[src/rtl/dti_tniu_req_arb_packer_pkg.sv]
// Shared widths, flit layout and arbiter FSM states for the TNIU request packer.
// Pure type/constant package: no latency, no backpressure.
// Payload packs {data, keep} with keep in the LSBs.
package dti_tniu_req_arb_packer_pkg;

    localparam int CUSTOM_DATA_WIDTH = 32;
    localparam int CUSTOM_KEEP_WIDTH = CUSTOM_DATA_WIDTH / 8;
    localparam int TBU_NUM_WIDTH     = 4;
    localparam int PAYLOAD_WIDTH     = CUSTOM_DATA_WIDTH + CUSTOM_KEEP_WIDTH;

    typedef enum logic [1:0] {
        IDLE  = 2'd0,
        PASS  = 2'd1,
        DRAIN = 2'd2
    } dti_arb_state_e;

    typedef struct packed {
        logic [PAYLOAD_WIDTH-1:0] payload;
        logic [TBU_NUM_WIDTH-1:0] srcid;
        logic [TBU_NUM_WIDTH-1:0] tgtid;
        logic                     qos;
        logic                     last;
    } dti_req_flit_t;

    // Source id wraps modulo 2^TBU_NUM_WIDTH by truncation.
    function automatic logic [TBU_NUM_WIDTH-1:0] src_id(input int base, input int idx);
        return TBU_NUM_WIDTH'(base + idx);
    endfunction

endpackage

[src/rtl/dti_rr_arb.sv]
// Round-robin pick: first asserted request at or above ptr, wrapping.
// Latency: combinational.
// Backpressure: none; the caller decides whether the pick is taken.
module dti_rr_arb #(
    parameter int N = 4
) (
    input  logic [N-1:0]         req,
    input  logic [$clog2(N)-1:0] ptr,
    output logic                 any,
    output logic [$clog2(N)-1:0] gnt_idx,
    output logic [N-1:0]         gnt_oh
);
    localparam int PW = $clog2(N);

    int          k;
    logic [PW-1:0] k_idx;

    always_comb begin
        any     = 1'b0;
        gnt_idx = '0;
        gnt_oh  = '0;
        k       = 0;
        k_idx   = '0;
        for (int i = 0; i < N; i++) begin
            k = int'(ptr) + i;
            if (k >= N) begin
                k = k - N;
            end
            k_idx = PW'(k);
            if (!any && req[k_idx]) begin
                any           = 1'b1;
                gnt_idx       = k_idx;
                gnt_oh[k_idx] = 1'b1;
            end
        end
    end

endmodule

[src/rtl/dti_tniu_req_arb_packer.sv]
// Round-robin message arbiter + flit packer feeding the TNIU async REQ FIFO.
// Latency: 1 cycle from beat accept to req_valid; 1 flit/cycle while req_ready.
// Backpressure: s_ready follows the output register load; req_threshold blocks new messages only.
module dti_tniu_req_arb_packer
    import dti_tniu_req_arb_packer_pkg::*;
#(
    parameter int NUM_SRC     = 4,
    parameter int SRC_ID_BASE = 0,
    parameter int MAX_BEATS   = 16
) (
    input  logic                                             clk,
    input  logic                                             rst,
    input  logic [NUM_SRC-1:0]                               s_valid,
    input  logic [NUM_SRC-1:0][CUSTOM_DATA_WIDTH-1:0]        s_data,
    input  logic [NUM_SRC-1:0][CUSTOM_KEEP_WIDTH-1:0]        s_keep,
    input  logic [NUM_SRC-1:0]                               s_last,
    input  logic [NUM_SRC-1:0][TBU_NUM_WIDTH-1:0]            s_tgtid,
    output logic [NUM_SRC-1:0]                               s_ready,
    output logic                                             req_valid,
    output logic [PAYLOAD_WIDTH-1:0]                         req_payload,
    output logic                                             req_last,
    output logic [TBU_NUM_WIDTH-1:0]                         req_srcid,
    output logic [TBU_NUM_WIDTH-1:0]                         req_tgtid,
    output logic                                             req_qos,
    input  logic                                             req_threshold,
    input  logic                                             req_ready,
    output logic                                             err_len
);
    localparam int PW = $clog2(NUM_SRC);
    localparam int BW = $clog2(MAX_BEATS);

    dti_arb_state_e state;
    logic [PW-1:0]  rr_ptr;
    logic [PW-1:0]  gnt;
    logic [BW-1:0]  beat_cnt;
    logic [TBU_NUM_WIDTH-1:0] tgt_q;
    dti_req_flit_t  flit_q;
    logic           valid_q;
    logic           err_q;

    logic           pick_any;
    logic [PW-1:0]  pick_idx;
    logic [NUM_SRC-1:0] pick_oh;

    logic           load;
    logic [PW-1:0]  sel;
    logic           acc;
    logic           emit;
    logic           beat_last;
    logic           at_max;
    logic [PW-1:0]  nxt_ptr;

    dti_rr_arb #(.N(NUM_SRC)) u_arb (
        .req     (s_valid),
        .ptr     (rr_ptr),
        .any     (pick_any),
        .gnt_idx (pick_idx),
        .gnt_oh  (pick_oh)
    );

    assign load      = !valid_q || req_ready;
    assign beat_last = s_last[sel];
    assign at_max    = (beat_cnt == BW'(MAX_BEATS - 1));
    assign nxt_ptr   = (sel == PW'(NUM_SRC - 1)) ? '0 : sel + PW'(1);

    always_comb begin
        s_ready = '0;
        sel     = gnt;
        case (state)
            IDLE: begin
                sel = pick_idx;
                if (!req_threshold && pick_any && load) begin
                    s_ready = pick_oh;
                end
            end
            PASS:    s_ready[gnt] = load;
            // Truncated tail is swallowed regardless of the output stage.
            DRAIN:   s_ready[gnt] = 1'b1;
            default: s_ready = '0;
        endcase
        if (rst) begin
            s_ready = '0;
        end
        acc  = |(s_ready & s_valid);
        emit = acc && (state != DRAIN);
    end

    always_ff @(posedge clk) begin
        if (rst) begin
            state      <= IDLE;
            rr_ptr     <= '0;
            gnt        <= '0;
            beat_cnt   <= '0;
            tgt_q      <= '0;
            valid_q    <= 1'b0;
            err_q      <= 1'b0;
            flit_q     <= '0;
            flit_q.qos <= 1'b1;
        end else begin
            err_q <= 1'b0;
            if (load) begin
                valid_q <= emit;
            end
            if (emit) begin
                flit_q.payload <= {s_data[sel], s_keep[sel]};
                flit_q.srcid   <= src_id(SRC_ID_BASE, int'(sel));
                flit_q.tgtid   <= (state == IDLE) ? s_tgtid[sel] : tgt_q;
                flit_q.qos     <= 1'b1;
                flit_q.last    <= beat_last || ((state == PASS) && at_max);
            end
            case (state)
                IDLE: begin
                    if (acc) begin
                        gnt   <= sel;
                        tgt_q <= s_tgtid[sel];
                        if (beat_last) begin
                            rr_ptr   <= nxt_ptr;
                            beat_cnt <= '0;
                        end else begin
                            state    <= PASS;
                            beat_cnt <= BW'(1);
                        end
                    end
                end
                PASS: begin
                    if (acc) begin
                        if (beat_last) begin
                            rr_ptr   <= nxt_ptr;
                            beat_cnt <= '0;
                            state    <= IDLE;
                        end else if (at_max) begin
                            err_q <= 1'b1;
                            state <= DRAIN;
                        end else begin
                            beat_cnt <= beat_cnt + BW'(1);
                        end
                    end
                end
                DRAIN: begin
                    if (acc && beat_last) begin
                        rr_ptr   <= nxt_ptr;
                        beat_cnt <= '0;
                        state    <= IDLE;
                    end
                end
                default: state <= IDLE;
            endcase
        end
    end

    assign req_valid   = valid_q;
    assign req_payload = flit_q.payload;
    assign req_last    = flit_q.last;
    assign req_srcid   = flit_q.srcid;
    assign req_tgtid   = flit_q.tgtid;
    assign req_qos     = flit_q.qos;
    assign err_len     = err_q;

endmodule

[config.mk]
export PLATFORM = ihp-sg13g2
export DESIGN_NAME = dti_tniu_req_arb_packer
export DESIGN_NICKNAME = d
export VERILOG_FILES = /design/src/rtl/dti_tniu_req_arb_packer_pkg.sv /design/src/rtl/dti_rr_arb.sv /design/src/rtl/dti_tniu_req_arb_packer.sv
export SDC_FILE = /design/constraint.sdc
export NUM_CORES = 1
export LEC_CHECK = 0
export BUFFER_PORTS_ARGS = -buffer_cell sg13g2_buf_2
export CAP_MARGIN = 40
export CORE_ASPECT_RATIO = 0.9
export CORE_MARGIN = 20
export CORE_UTILIZATION = 40
export DETAILED_ROUTE_END_ITERATION = 8
export PLACE_DENSITY = 0.79
export SYNTH_ARGS = -nofsm -noshare
export SYNTH_HDL_FRONTEND = slang
export SYNTH_SLANG_ARGS = --single-unit
[constraint.sdc]
create_clock -name clk -period 4.28 [get_ports clk]
set_clock_uncertainty 0.05 [all_clocks]
set_input_delay 0.428 -clock clk [delete_from_list [all_inputs] [get_ports clk]]
set_output_delay 0.428 -clock clk [all_outputs]
set_load 0.01 [all_outputs]
* Word level (Yosys, flattened, before mapping)
Cells that the tools add are included.
** Operators by class
- Mux-type cells :: 67
- Order comparisons :: 15
- Reductions and logical operators :: 30
- Equal/unequal tests :: 13
- $add $sub $neg :: 9
- Bitwise logic cells :: 7
** Operators by type and width (count)
- $bmux W32 S2 :: 1
- $mux W4 :: 14
- $mux W2 :: 19
- $mux W32 :: 1
- $pmux W4 S3 :: 2
- $lt A2 B3 Y1 const B :: 6
- $bmux W4 S2 :: 2
- $mux W1 :: 16
- $logic_and A1 B1 Y1 :: 13
- $or A4 B4 Y4 :: 3
- $bmux W1 S2 :: 5
- $demux W1 S2 :: 5
- $ge A2 B1 Y1 const B :: 5
- $ne A2 B2 Y1 const B :: 5
- $reduce_and A5 Y1 :: 2
- $ge A3 B3 Y1 const B :: 3
- $and A4 B4 Y4 :: 2
- $reduce_or A4 Y1 :: 2
- $sub A2 B1 Y2 const B :: 4
- $add A2 B2 Y3 const B :: 2
- $ne A3 B3 Y1 const B :: 2
- $pmux W2 S3 :: 1
- $logic_not A1 Y1 :: 5
- $add A4 B1 Y4 const B :: 1
- 16 further kinds :: 20
** Word-level totals
- Register bits after elaboration :: 59
- Word-level logic and storage cells :: 152
- Input port bits :: 172
- Output and inout port bits :: 52

* Longest topological paths before layout
Gate-level depths: netlist of the first run.
- Depth after elaboration :: 24
- Gate-level depth with buffers :: 12
- Gate-level depth less buffers :: 7

* Modules after synthesis
From an unflattened synthesis of the first run, not the netlist that was laid out.
** Second synthesis, totals
- Cells, all modules :: 427
- Area, all modules :: 7850.8 um^2
** Modules (own cells, without submodules)
- dti_tniu_req_arb_packer :: area an instance 7547.8 um^2, sequential area each 2890.3 um^2, cells an instance 396, times used 1
- dti_rr_arb :: area an instance 303.0 um^2, sequential area each 0.0 um^2, cells an instance 31, times used 1

* Worst setup path after synthesis of the first run
No wires, ideal clock.
- Kind :: input-to-reg
- Start :: input s_valid[0]
- End :: register flit_q (netlist bit req_payload[0])
- Data required time :: 4104 ps
- Buffers on the path :: 3
- Setup slack :: 2700 ps
- Arrival :: 1404 ps
- Cell stages on the path :: 10
- Library setup time :: 126 ps
- Cells stage by stage :: buf_8 > nand2_1 > nand3b_1 > a22oi_1 > a21oi_1 > buf_8 > buf_4 > mux4_1 > nand2_1 > a21oi_1
** On the way
- Longest elaborated chain between the ends :: 20
- Elaborated cells on any way between the ends :: 40
- Classes of those cells :: mux: 26; bitwise: 4; reduce/logical: 10
** Ends and longest elaborated chain
- start, declared :: RTL line dti_tniu_req_arb_packer.sv:13 : input logic [NUM_SRC-1:0] s_valid,
- $bmux W1 S2 :: RTL line dti_rr_arb.sv:30 : if (!any && req[k_idx]) begin
- $mux W1 (not written as such) :: RTL line dti_rr_arb.sv:30
- $mux W1 :: RTL line dti_rr_arb.sv:30
- $logic_not A1 Y1 :: RTL line dti_rr_arb.sv:30
- $logic_and A1 B1 Y1 :: RTL line dti_rr_arb.sv:30
- $mux W1 :: RTL line dti_rr_arb.sv:30
- $logic_not A1 Y1 :: RTL line dti_rr_arb.sv:30
- $logic_and A1 B1 Y1 :: RTL line dti_rr_arb.sv:30
- [... 3 more ...]
- $mux W1 :: RTL line dti_rr_arb.sv:30
- $logic_and A1 B1 Y1 (2 in series) :: RTL line dti_tniu_req_arb_packer.sv:72 : if (!req_threshold && pick_any && load) begin
- $mux W4 :: RTL line dti_tniu_req_arb_packer.sv:72
- $pmux W4 S3 :: RTL line dti_tniu_req_arb_packer.sv:69 : case (state)
- $mux W4 :: RTL line dti_tniu_req_arb_packer.sv:81 : if (rst) begin
- $and A4 B4 Y4 :: RTL line dti_tniu_req_arb_packer.sv:84 : acc = |(s_ready & s_valid);
- $reduce_or A4 Y1 :: RTL line dti_tniu_req_arb_packer.sv:84
- $logic_and A1 B1 Y1 :: RTL line dti_tniu_req_arb_packer.sv:85 : emit = acc && (state != DRAIN);
- end, declared :: RTL line dti_tniu_req_arb_packer.sv:37 : dti_req_flit_t flit_q;
Parallel ways exist; a longest one is shown, timed or not. The select of a mux whose other input is x is not followed.
A chain may end at the register's enable or synchronous reset.

* Worst setup path after layout of the first run
- Start :: register state[0]
- End :: register flit_q (netlist bit req_payload[35])
** On the way
- Longest elaborated chain between the ends :: 6
- Elaborated cells on any way between the ends :: 12
- Classes of those cells :: eq/ne: 3; mux: 5; bitwise: 1; reduce/logical: 3
** Ends and longest elaborated chain
- start, declared :: RTL line dti_tniu_req_arb_packer.sv:32 : dti_arb_state_e state;
- start signal, assigned :: RTL line dti_tniu_req_arb_packer.sv:90 : state <= IDLE;
- start signal, assigned :: RTL line dti_tniu_req_arb_packer.sv:120 : state <= PASS;
- start signal, assigned :: RTL line dti_tniu_req_arb_packer.sv:130 : state <= IDLE;
- $eq A2 B2 Y1 (tied with other cells) :: RTL line dti_tniu_req_arb_packer.sv:69
- $pmux W4 S3 :: RTL line dti_tniu_req_arb_packer.sv:69
- $mux W4 :: RTL line dti_tniu_req_arb_packer.sv:81
- $and A4 B4 Y4 :: RTL line dti_tniu_req_arb_packer.sv:84
- $reduce_or A4 Y1 :: RTL line dti_tniu_req_arb_packer.sv:84
- $logic_and A1 B1 Y1 :: RTL line dti_tniu_req_arb_packer.sv:85
Parallel ways exist; a longest one is shown, timed or not. The select of a mux whose other input is x is not followed.

==> out/results.ini, run 1 <==
[logic_synthesis]
ys.flop_type=dfrbpq_1
ys_ff_latch=59
yosysWarnings=1
synth_largest_area_cell=dfrbpq_1
synth_cells=425
seq_area_frac_synth_pct=37.97
synth_area_mm2=0.007613
ys_top_cells_by_count=nand2_1 (96), a21oi_1 (68), dfrbpq_1 (59)
yosys-top-cells-area=dfrbpq_1 (38%), mux4_1 (21%), nand2_1 (9.2%)
postSynthAreaPerCell_um2=17.91
yosysTopAreaCellShare_pct=37.97
yosysUniqueCellTypes=36
synth_most_common_cell=nand2_1

[timing]
slew_headroom_pct=72.86
drv_fanout=1
setup_violations=0
fin_crit_ps=2318
final-hold-violation-count=0
period_share_pct=54.15
worst_pin_slew_ps=680.6
finalSetupTns_ps=0
drv_slew=0
fmax_mhz=431.4
grt_setup_unrepaired=false
layout_setup_ws_ps=1962

[worst_setup_path]
required_ps=4390
slowest_delay_ps=520
critPathLaunchType=flop
crit_arrival_ps=2430
cp.depth=9
reg2reg_slack_ps=1960
path_max_fanout=8
worstRegToRegCells=9
cpLargestDelayFamily=buffers and inverters
r2r_start=state[0]
cp-end-kind=flop
path_cells=nor2_2, buf_1, nor2_1, a21oi_1, buf_2, buf_1, mux4_1, nand2_1, a21oi_1
timing.rr.end=req_payload[35]
critPathSlowestCell=a21oi_1
critPathBufInv=3
path_class=reg2reg

[final_layout]
fin_nets=898
area_growth_pct=37.46
n_fill_cell=996
drive_gt1_share_pct=34.84
finalInstanceArea_mm2=0.01047
multi_input_area_mm2=0.003975
diodes=0
seq_area_mm2=0.002890
fin_cells=729

[cts]
cts_tree=done
cts.sinks=59
max-clock-path-buffers=2
worstSkewPairLatency_ps=280
cts_buffers=17
post_cts_resize_count=0
path_clk_slew_ps=30
post-cts-setup-buffers=0
h-tree-depth=4
cts_root_buffer=buf_8
cts_hold_buf=0

[outcome]
status=complete, but fails checks
violations=fanout limit

[global_routing]
grt_pass1_vias=4353
grt_pass1_wl_um=30330
grt_overflow=0
grt_max_degree=17
grt.total_usage_pct=8.564
antenna_found_initial=0

[placement]
io_buffer_count=220
gp_congestion=0.6514
dp_slack_ps=1861
dpl.cell_count=707
place_hpwl_um=17590
place_area_mm2=0.009689

[drt]
routedWlPerCell_um=27.97
drt_pre_antenna_iters=4
drt-initial-drc-count=247
routed_wl_um=20390
final_antenna_net_count=0
drcViolationCount=0
viasPerCell=5.620
vias=4097

[flow_run]
cap_violations=0

[hold_path]
worstHoldStart=req_payload[22]
hold_path_class=reg2reg
whs_endpoint=req_payload[22]
hold_depth=2

[die]
die_area_mm2=0.03168
die_y_um=170.9
rows=33
die_x_um=185.4
n_tap_cell=0
initial_core_util_pct=42.10
io_pins=224
core_mm2=0.01808

[power_and_ir_drop]
totalPowerFinal_uw=2709
power.density_mw_per_mm2=258.8
irDropWorstVdd_mv=4.908
p_leak_uw=0.5443

[where the power goes]
part | total (µW) | switching (µW) | internal [µW]
logic | 1010 | 452 | 560
registers | 935 | 45.2 | 890
clock network | 762 | 201 | 561
[cells by family (layout without fill, tap and decap cells)]
group,Yosys count,after routing,share of synthesized area (%)
compound gates,98,98,11.99
xor+xnor,1,1,0.1907
mux,45,45,21.52
buf+inv,51,295,9.628
other cells,2,62,0.1907
flops,59,59,37.97
simple gates,169,169,18.52
[worst max-delay path by stage]
stage | start | end | slack (ps)
after floorplan | s_valid[0] | req_payload[0] | 2700
after global placement | s_valid[0] | req_payload[14] | 1930
after detailed placement | s_valid[0] | req_payload[5] | 1860
after CTS | state[0] | req_payload[5] | 1960
after global routing | state[0] | req_payload[12] | 1790
final | state[0] | req_payload[35] | 1960
[metrics by stage]
step	utilization, %	hold slack (ps)
floorplan	-	226.5
global placement	53.58	236.0
detailed placement	53.58	240.8
CTS	57.88	248.8
global route	57.88	264.3
finish	57.88	247.6
[layer usage]
| layer | track usage [%] | wire (µm) | part of all wire (%) | vias up |
|---|---|---|---|---|
| Metal1 | - | - | - | 2138 |
| Metal2 | 21.99 | 11370 | 56 | 1858 |
| Metal3 | 13.26 | 8558 | 42 | 99 |
| Metal4 | 0 | 435 | 2.1 | 2 |
| Metal5 | 0 | 26 | 0.13 | - |
[placed cells by master (no fill, tap or decap), types with 2 or more instances in the layout]
cell,synthesis,final
buf_1,9,41
tielo,1,2
nand2_2,2,2
nand2b_1,14,14
o21ai_1,22,22
nor3_1,4,4
nand3b_1,2,2
a21oi_1,68,68
nand4_1,4,4
buf_2,6,224
mux4_1,41,41
nor2b_1,2,2
or2_1,3,3
nor4_1,5,5
mux2_2,2,2
tiehi,1,60
nand3_1,8,8
nor2_1,14,14
dfrbpq_1,59,59
nor2_2,3,3
inv_1,8,13
and2_1,4,4
a22oi_1,3,3
mux2_1,2,2
a21o_1,5,5
nand2_1,96,96
nand2b_2,2,2
buf_16,0,16
[sequential cells by signal, indices dropped and copies added (netlist names)]
| name | cells |
|---|---|
| req_valid | 1 |
| gnt | 2 |
| state | 2 |
| rr_ptr | 2 |
| req_tgtid | 4 |
| err_len | 1 |
| tgt_q | 4 |
| beat_cnt | 4 |
| req_srcid | 2 |
| req_last | 1 |
| req_payload | 36 |
[tightest hold or removal path, delay by kind of cell, from the launching register on]
family,cells,cell delay (ps)
flops,1,170
compound gates,1,50
simple gates,1,30
[layout make-up]
| class | count | share of cell area, % |
|---|---|---|
| clock inverter | 5 | 0.2601 |
| timing repair buffer | 265 | 22.26 |
| tie | 62 | 4.300 |
| sequential | 59 | 27.62 |
| inverter | 8 | 0.4161 |
| multi-input combinational | 313 | 37.99 |
| clock buffer | 17 | 7.160 |
No activity file was read; power rests on OpenSTA's default activity.
==> run 2: changes to the inputs <==
clock period = 2.2 ns   (was 4.28 ns; I/O delays follow)
==> run 2 against run 1 <==
Compared with the run above: the run still ends with fanout limit unresolved; routed wire length shrank 2.5%; power grew 94%; register-to-register slack lost 1600 ps; clock-buffer cell count is the same; sequential cell count is the same; largest power group unchanged; highest routed layer is now Metal4.
==> out/results.ini, run 2 (synthesized netlist as in run 1, its figures left out) <==
[outcome]
status=complete, but fails checks  ; unchanged
violations=fanout limit  ; unchanged

[global_routing]
grt.total_usage_pct=8.374  ; was 8.564%
grt_overflow=0  ; unchanged
grt_pass1_wl_um=29660  ; was 30,330 µm
grt_max_degree=17  ; unchanged
grt_pass1_vias=4314  ; was 4,353
antenna_found_initial=0  ; unchanged

[flow_run]
cap_violations=0  ; unchanged

[final_layout]
final_common_cell=buf_2  ; unchanged
final_cell_mix=buf_2 (225), nand2_1 (96), a21oi_1 (68)  ; was buf_2 (224), nand2_1 (96), a21oi_1 (68)
n_fill_cell=956  ; was 996
diodes=0  ; unchanged
area_growth_pct=37.58  ; was 37.46%
fin_nets=897  ; was 898
finalInstanceArea_mm2=0.01047  ; about the same
drive_gt1_share_pct=35.30  ; was 34.84%
largest_reg_flops=36  ; unchanged
fin_cells=728  ; was 729

[power_and_ir_drop]
p_comb_share_pct=37.0  ; was 37.4%
power.density_mw_per_mm2=501.7  ; was 258.8 mW/mm²
swShare_pct=25.48  ; was 25.75%
irDropWorstVdd_mv=19.58  ; was 4.908 mV
power_frac_clock_pct=28.4  ; was 28.1%
p_leak_uw=0.5534  ; was 0.5443 µW
power_switching_uw=1339  ; was 697.6 µW
seq_power_share_pct=34.6  ; was 34.5%
p_int_uw=3916  ; was 2011 µW

[cts]
post-cts-setup-buffers=0  ; unchanged
path_clk_slew_ps=30  ; about the same
post_cts_resize_count=0  ; unchanged
worstSkewPairLatency_ps=290  ; was 280 ps
cts.sinks=59  ; unchanged
h-tree-depth=4  ; unchanged
max-clock-path-buffers=2  ; unchanged
cts_buffers=17  ; unchanged
cts_hold_buf=0  ; unchanged
cts_tree=done  ; unchanged
cts_root_buffer=buf_8  ; unchanged

[drt]
drcViolationCount=0  ; unchanged
vias=3936  ; was 4,097
routed_wl_um=19880  ; was 20,390 µm
final_antenna_net_count=0  ; unchanged
wl_metal2_um=11090  ; was 11,370 µm
routedWlPerCell_um=27.31  ; was 27.97 µm
wl_metal3_um=8401  ; was 8558 µm
drt_pre_antenna_iters=5  ; was 4
viasPerCell=5.407  ; was 5.620
wl_metal4_um=389  ; was 435 µm
drt-initial-drc-count=202  ; was 247
top_layer=Metal4  ; was Metal5

[worst_setup_path]
path_max_fanout=8  ; unchanged
cp-end-kind=flop  ; unchanged
critPathLaunchType=flop  ; unchanged
path_class=reg2reg  ; unchanged
crit_arrival_ps=1910  ; was 2430 ps
required_ps=2310  ; was 4390 ps

[timing]
final-hold-violation-count=0  ; unchanged
grt_setup_unrepaired=false  ; unchanged
layout_setup_ws_ps=399.7  ; was 1962 ps
drv_fanout=1  ; unchanged
slew_headroom_pct=87.23  ; was 72.86%
finalSetupTns_ps=0  ; unchanged
worst_pin_slew_ps=320.3  ; was 680.6 ps
setup_violations=0  ; unchanged
whs_ps=136.7  ; was 247.6 ps
period_share_pct=81.83  ; was 54.15%
fmax_mhz=555.5  ; was 431.4 MHz
drv_slew=0  ; unchanged
fin_crit_ps=1800  ; was 2318 ps

[die]
io_pins=224  ; unchanged
initial_core_util_pct=42.10  ; unchanged
core_mm2=0.01808  ; unchanged
rows=33  ; unchanged
die_y_um=170.9  ; unchanged
die_x_um=185.4  ; unchanged
die_area_mm2=0.03168  ; unchanged
n_tap_cell=0  ; unchanged

[placement]
gp_congestion=0.6507  ; was 0.6514
dpl.cell_count=706  ; was 707
place_area_mm2=0.009698  ; was 0.009689 mm²
io_buffer_count=220  ; unchanged
dp_slack_ps=299.4  ; was 1861 ps
place_hpwl_um=17130  ; was 17,590 µm

[hold_path]
hold_path_class=in2reg  ; was reg2reg

run 2: changes by cell type in the layout (fill, tap and decap cells not counted), sizes merged:
| cell | change |
|---|---|
| buf | -1 |
run 2: worst paths after layout:
| check | from | end | slack (ps) | cells after the start |
|---|---|---|---|---|
| min | req_ready | req_valid | 140 | 4 |
| max reg2reg | state[0] | req_payload[33] | 400 | 9 |
| max | state[0] | req_payload[33] | 400 | 9 |
| min reg2reg | req_payload[23] | req_payload[23] | 240 | 2 |
run 2: worst max-delay path, stage by stage, from the launching register on:
cell	delay (ps)
dfrbpq_1	250
or2_2	240
nor4_2	200
nand2b_2	140
and2_2	140
nor2_2	100
buf_1	190
buf_1	190
nand2_1	90
a21oi_1	90
run 2: stage by stage:
stage	power [µW]	util (%)
final	5255	57.93
after global routing	5499	57.93
after CTS	5291	57.93
after detailed placement	3782	53.63
after global placement	3731	53.63
after floorplan	3477	-
run 2: layer usage:
layer / vias to the layer above / track usage [%]
Metal2: 1730 / 21.13
Metal3: 70 / 13.25
Metal5: - / 0
Metal1: 2136 / -
Metal4: 0 / 0
run 2: power by group through the flow:
stage	registers [µW]	logic (µW)	clock network [µW]
3_5_place_dp	1830	1950	0
5_1_grt	1840	2090	1570
2_1_floorplan	1830	1650	0
4_1_cts	1820	1950	1520
3_3_place_gp	1820	1910	0
6_report	1820	1950	1490
run 2: cell type report:
type | instances | area [µm²] | share of cell area, %
clock inverter | 5 | 27.22 | 0.2598
inverter | 8 | 43.55 | 0.4157
multi-input combinational | 313 | 3975 | 37.95
sequential | 59 | 2890 | 27.59
tie | 62 | 450.0 | 4.296
timing repair buffer | 264 | 2339 | 22.33
clock buffer | 17 | 749.3 | 7.154
==> run 3: changes to the inputs <==
ABC_AREA = 1   (was not set)
PLACE_DENSITY = 0.81   (was 0.79)
clock period = 1.5 ns   (was 2.2 ns; I/O delays follow)
==> run 3 against run 2 <==
Compared with the run above: the run ends with fanout limit, setup timing unresolved; worst setup slack got worse by 890 ps; sequential cell count did not move; via count rose by 44%; synthesized cell count rose by 48%; critical path type unchanged; largest power group unchanged.
==> out/results.ini, run 3 <==
[worst_setup_path]
worstRegToRegCells=22  ; was 9
r2r_start=rr_ptr[0]  ; was state[0]
timing.rr.end=req_srcid[1]  ; was req_payload[33]
path_class=reg2reg  ; unchanged
crit_arrival_ps=2090  ; was 1910 ps
critPathLaunchType=flop  ; unchanged
slowest_delay_ps=220  ; was 250 ps
reg2reg_slack_ps=-490  ; was 400 ps
cp-end-kind=flop  ; unchanged
required_ps=1610  ; was 2310 ps
critPathSlowestCell=dfrbpq_2  ; was dfrbpq_1
crit_top_cell=nor2_2  ; was buf_1
path_max_fanout=8  ; unchanged
path_cells=buf_8, inv_8, nand2_2, nand2_2, nor2_2, nor2_2, buf_2, nand3_1, nand2_1, nor2_2, nor2b_1, nor2b_1, nor3_2, nor2_2, nand2_2, inv_2, nor2_2, buf_8, buf_16, buf_16, o21ai_1, a21oi_1  ; was or2_2, nor4_2, nand2b_2, and2_2, nor2_2, buf_1, buf_1, nand2_1, a21oi_1

[power_and_ir_drop]
seq_power_share_pct=21.7  ; was 34.6%
swShare_pct=36.93  ; was 25.48%
power.density_mw_per_mm2=1026  ; was 501.7 mW/mm²
power_frac_clock_pct=16.1  ; was 28.4%
irDropWorstVdd_mv=37.96  ; was 19.58 mV
p_int_uw=8633  ; was 3916 µW
power_switching_uw=5055  ; was 1339 µW
p_leak_uw=0.5372  ; was 0.5534 µW
p_comb_share_pct=62.2  ; was 37.0%

[drt]
routed_wl_um=26200  ; was 19,880 µm
drcViolationCount=0  ; unchanged
vias=5651  ; was 3,936
drt-initial-drc-count=248  ; was 202
routedWlPerCell_um=24.40  ; was 27.31 µm
drt_pre_antenna_iters=4  ; was 5
viasPerCell=5.262  ; was 5.407
final_antenna_net_count=0  ; unchanged

[cts]
cts_root_buffer=buf_8  ; unchanged
cts_tree=done  ; unchanged
cts.sinks=59  ; unchanged
worstSkewPairLatency_ps=290  ; about the same
path_clk_slew_ps=30  ; about the same
max-clock-path-buffers=2  ; unchanged
h-tree-depth=4  ; unchanged
cts_buffers=17  ; unchanged

[final_layout]
post-route-util_pct=66.71  ; was 57.93%
area_growth_pct=61.68  ; was 37.58%
largest_reg_flops=36  ; unchanged
fin_cells=1074  ; was 728
final_common_cell=buf_2  ; unchanged
final_cell_mix=buf_2 (257), a21oi_1 (128), buf_1 (105)  ; was buf_2 (225), nand2_1 (96), a21oi_1 (68)
diodes=0  ; unchanged
drive_gt1_share_pct=37.99  ; was 35.30%
fin_nets=1243  ; was 897

[placement]
io_buffer_count=220  ; unchanged
place_hpwl_um=21030  ; was 17,130 µm
dpl.cell_count=1011  ; was 706
gp_congestion=0.6765  ; was 0.6507

[timing]
layout_setup_ws_ps=-488.4  ; was 399.7 ps
fmax_mhz=502.9  ; was 555.5 MHz
fin_crit_ps=1988  ; was 1800 ps
grt_setup_unrepaired=true  ; was false
drv_fanout=1  ; unchanged
period_share_pct=132.6  ; was 81.83%
setup_violations=63  ; was 0
final-hold-violation-count=0  ; unchanged
worst_pin_slew_ps=227.8  ; was 320.3 ps
drv_slew=0  ; unchanged
slew_headroom_pct=90.92  ; was 87.23%

[global_routing]
grt_pass1_vias=5734  ; was 4,314
grt_pass1_wl_um=38450  ; was 29,660 µm
grt_overflow=0  ; unchanged
grt_max_degree=17  ; unchanged
grt.total_usage_pct=10.17  ; was 8.374%
antenna_found_initial=0  ; unchanged

[logic_synthesis]
seq_area_frac_synth_pct=35.02  ; was 37.97%
ys.flop_type=dfrbpq_1  ; unchanged
synth_area_mm2=0.008254  ; was 0.007613 mm²
yosysTopAreaCellShare_pct=35.02  ; was 37.97%
yosysWarnings=1  ; unchanged
postSynthAreaPerCell_um2=13.08  ; was 17.91 µm²
synth_largest_area_cell=dfrbpq_1  ; unchanged
ys_ff_latch=59  ; unchanged
ys_top_cells_by_count=a21oi_1 (132), o21ai_1 (101), inv_1 (63)  ; was nand2_1 (96), a21oi_1 (68), dfrbpq_1 (59)
synth_cells=631  ; was 425
yosys-top-cells-area=dfrbpq_1 (35%), a21oi_1 (15%), o21ai_1 (11%)  ; was dfrbpq_1 (38%), mux4_1 (21%), nand2_1 (9.2%)
yosysUniqueCellTypes=30  ; was 36
synth_most_common_cell=a21oi_1  ; was nand2_1

[outcome]
status=complete, but fails checks  ; unchanged
violations=fanout limit, setup timing  ; was fanout limit

[die]
core_mm2=0.02000  ; was 0.01808 mm²
rows=35  ; was 33
io_pins=224  ; unchanged
die_y_um=176.3  ; was 170.9 µm
die_area_mm2=0.03374  ; was 0.03168 mm²
die_x_um=191.4  ; was 185.4 µm
n_tap_cell=0  ; unchanged
initial_core_util_pct=41.26  ; was 42.10%

[hold_path]
worstHoldStart=s_data[33]  ; was req_ready
hold_depth=5  ; was 4
hold_path_class=in2reg  ; unchanged
whs_endpoint=req_payload[5]  ; was req_valid

[flow_run]
cap_violations=0  ; unchanged

## run 3: worst max-delay path, delay by kind of cell, from the launching register on
kind                   cells  cell delay (ps)
AND/OR/NAND/NOR           13              890
flip-flops                 1              220
buffers and inverters      7              540
AO/OA/AOI/OAI              2              150
## run 3: area by class of cell
| type | count | area, µm² |
|---|---|---|
| timing repair buffer | 408 | 4313 |
| clock inverter | 5 | 27.22 |
| clock buffer | 17 | 749.3 |
| inverter | 72 | 440.9 |
| tie | 62 | 450.0 |
| fill | 1007 | 6659 |
| multi-input combinational | 451 | 4472 |
| sequential | 59 | 2892 |
## run 3: kinds of logic (layout without fill, tap and decap cells)
logic type | after synthesis | after routing | share of synthesized area, %
simple gates | 184 | 184 | 19.34
compound gates | 234 | 234 | 25.76
flops | 59 | 59 | 35.02
buf+inv | 119 | 502 | 12.53
xor+xnor | 2 | 2 | 0.3517
mux | 31 | 31 | 6.815
other cells | 2 | 62 | 0.1759
## run 3: how the worst max path moves through the flow
stage                           end  cells past startpoint       from  slack, ps
floorplan           req_payload[34]                     20  rr_ptr[0]       -170
finish                 req_srcid[1]                     22  rr_ptr[0]       -490
global route           req_srcid[1]                     22  rr_ptr[0]       -660
global placement    req_payload[25]                     20  rr_ptr[0]       -440
detailed placement     req_srcid[1]                     22  rr_ptr[0]       -630
CTS                 req_payload[25]                     21  rr_ptr[0]       -460
## run 3: per-layer routing
metal,vias to the layer above,GRT usage [%],routed length [µm]
Metal1,2978,-,-
Metal2,2523,24.30,13440
Metal3,150,17.15,11900
Metal4,0,0,863
Metal5,-,0,0
## run 3: repair_timing
action                     4_1_cts  5_1_grt
hold buffers                     1        0
pin swaps                       27       38
cloned                           0        0
hold endpoints to repair         1        0
resized for setup               43       74
setup buffers                   35       15
setup endpoints to repair       63       63
## run 3: per-stage QoR
step | instance area (µm²) | power [µW] | hold slack, ps | worst slack, ps | setup TNS, ps
floorplan | 8769 | 7438 | 219.3 | -166.8 | -7978
global placement | 11490 | 9968 | 232.7 | -436.2 | -22630
detailed placement | 11500 | 10080 | 235.5 | -626.0 | -24470
CTS | 12770 | 12830 | 71.47 | -459.4 | -24290
global route | 13340 | 14580 | 70.67 | -661.0 | -37170
finish | 13340 | 13690 | 80.31 | -488.4 | -25970
## run 3: power by group through the flow
stage / Sequential (µW) / Combinational (µW) / Clock, µW
floorplan: 3010 / 4430 / 0
global placement: 2990 / 6980 / 0
detailed placement: 3000 / 7080 / 0
CTS: 2980 / 7620 / 2230
global route: 3010 / 9260 / 2310
finish: 2980 / 8510 / 2200
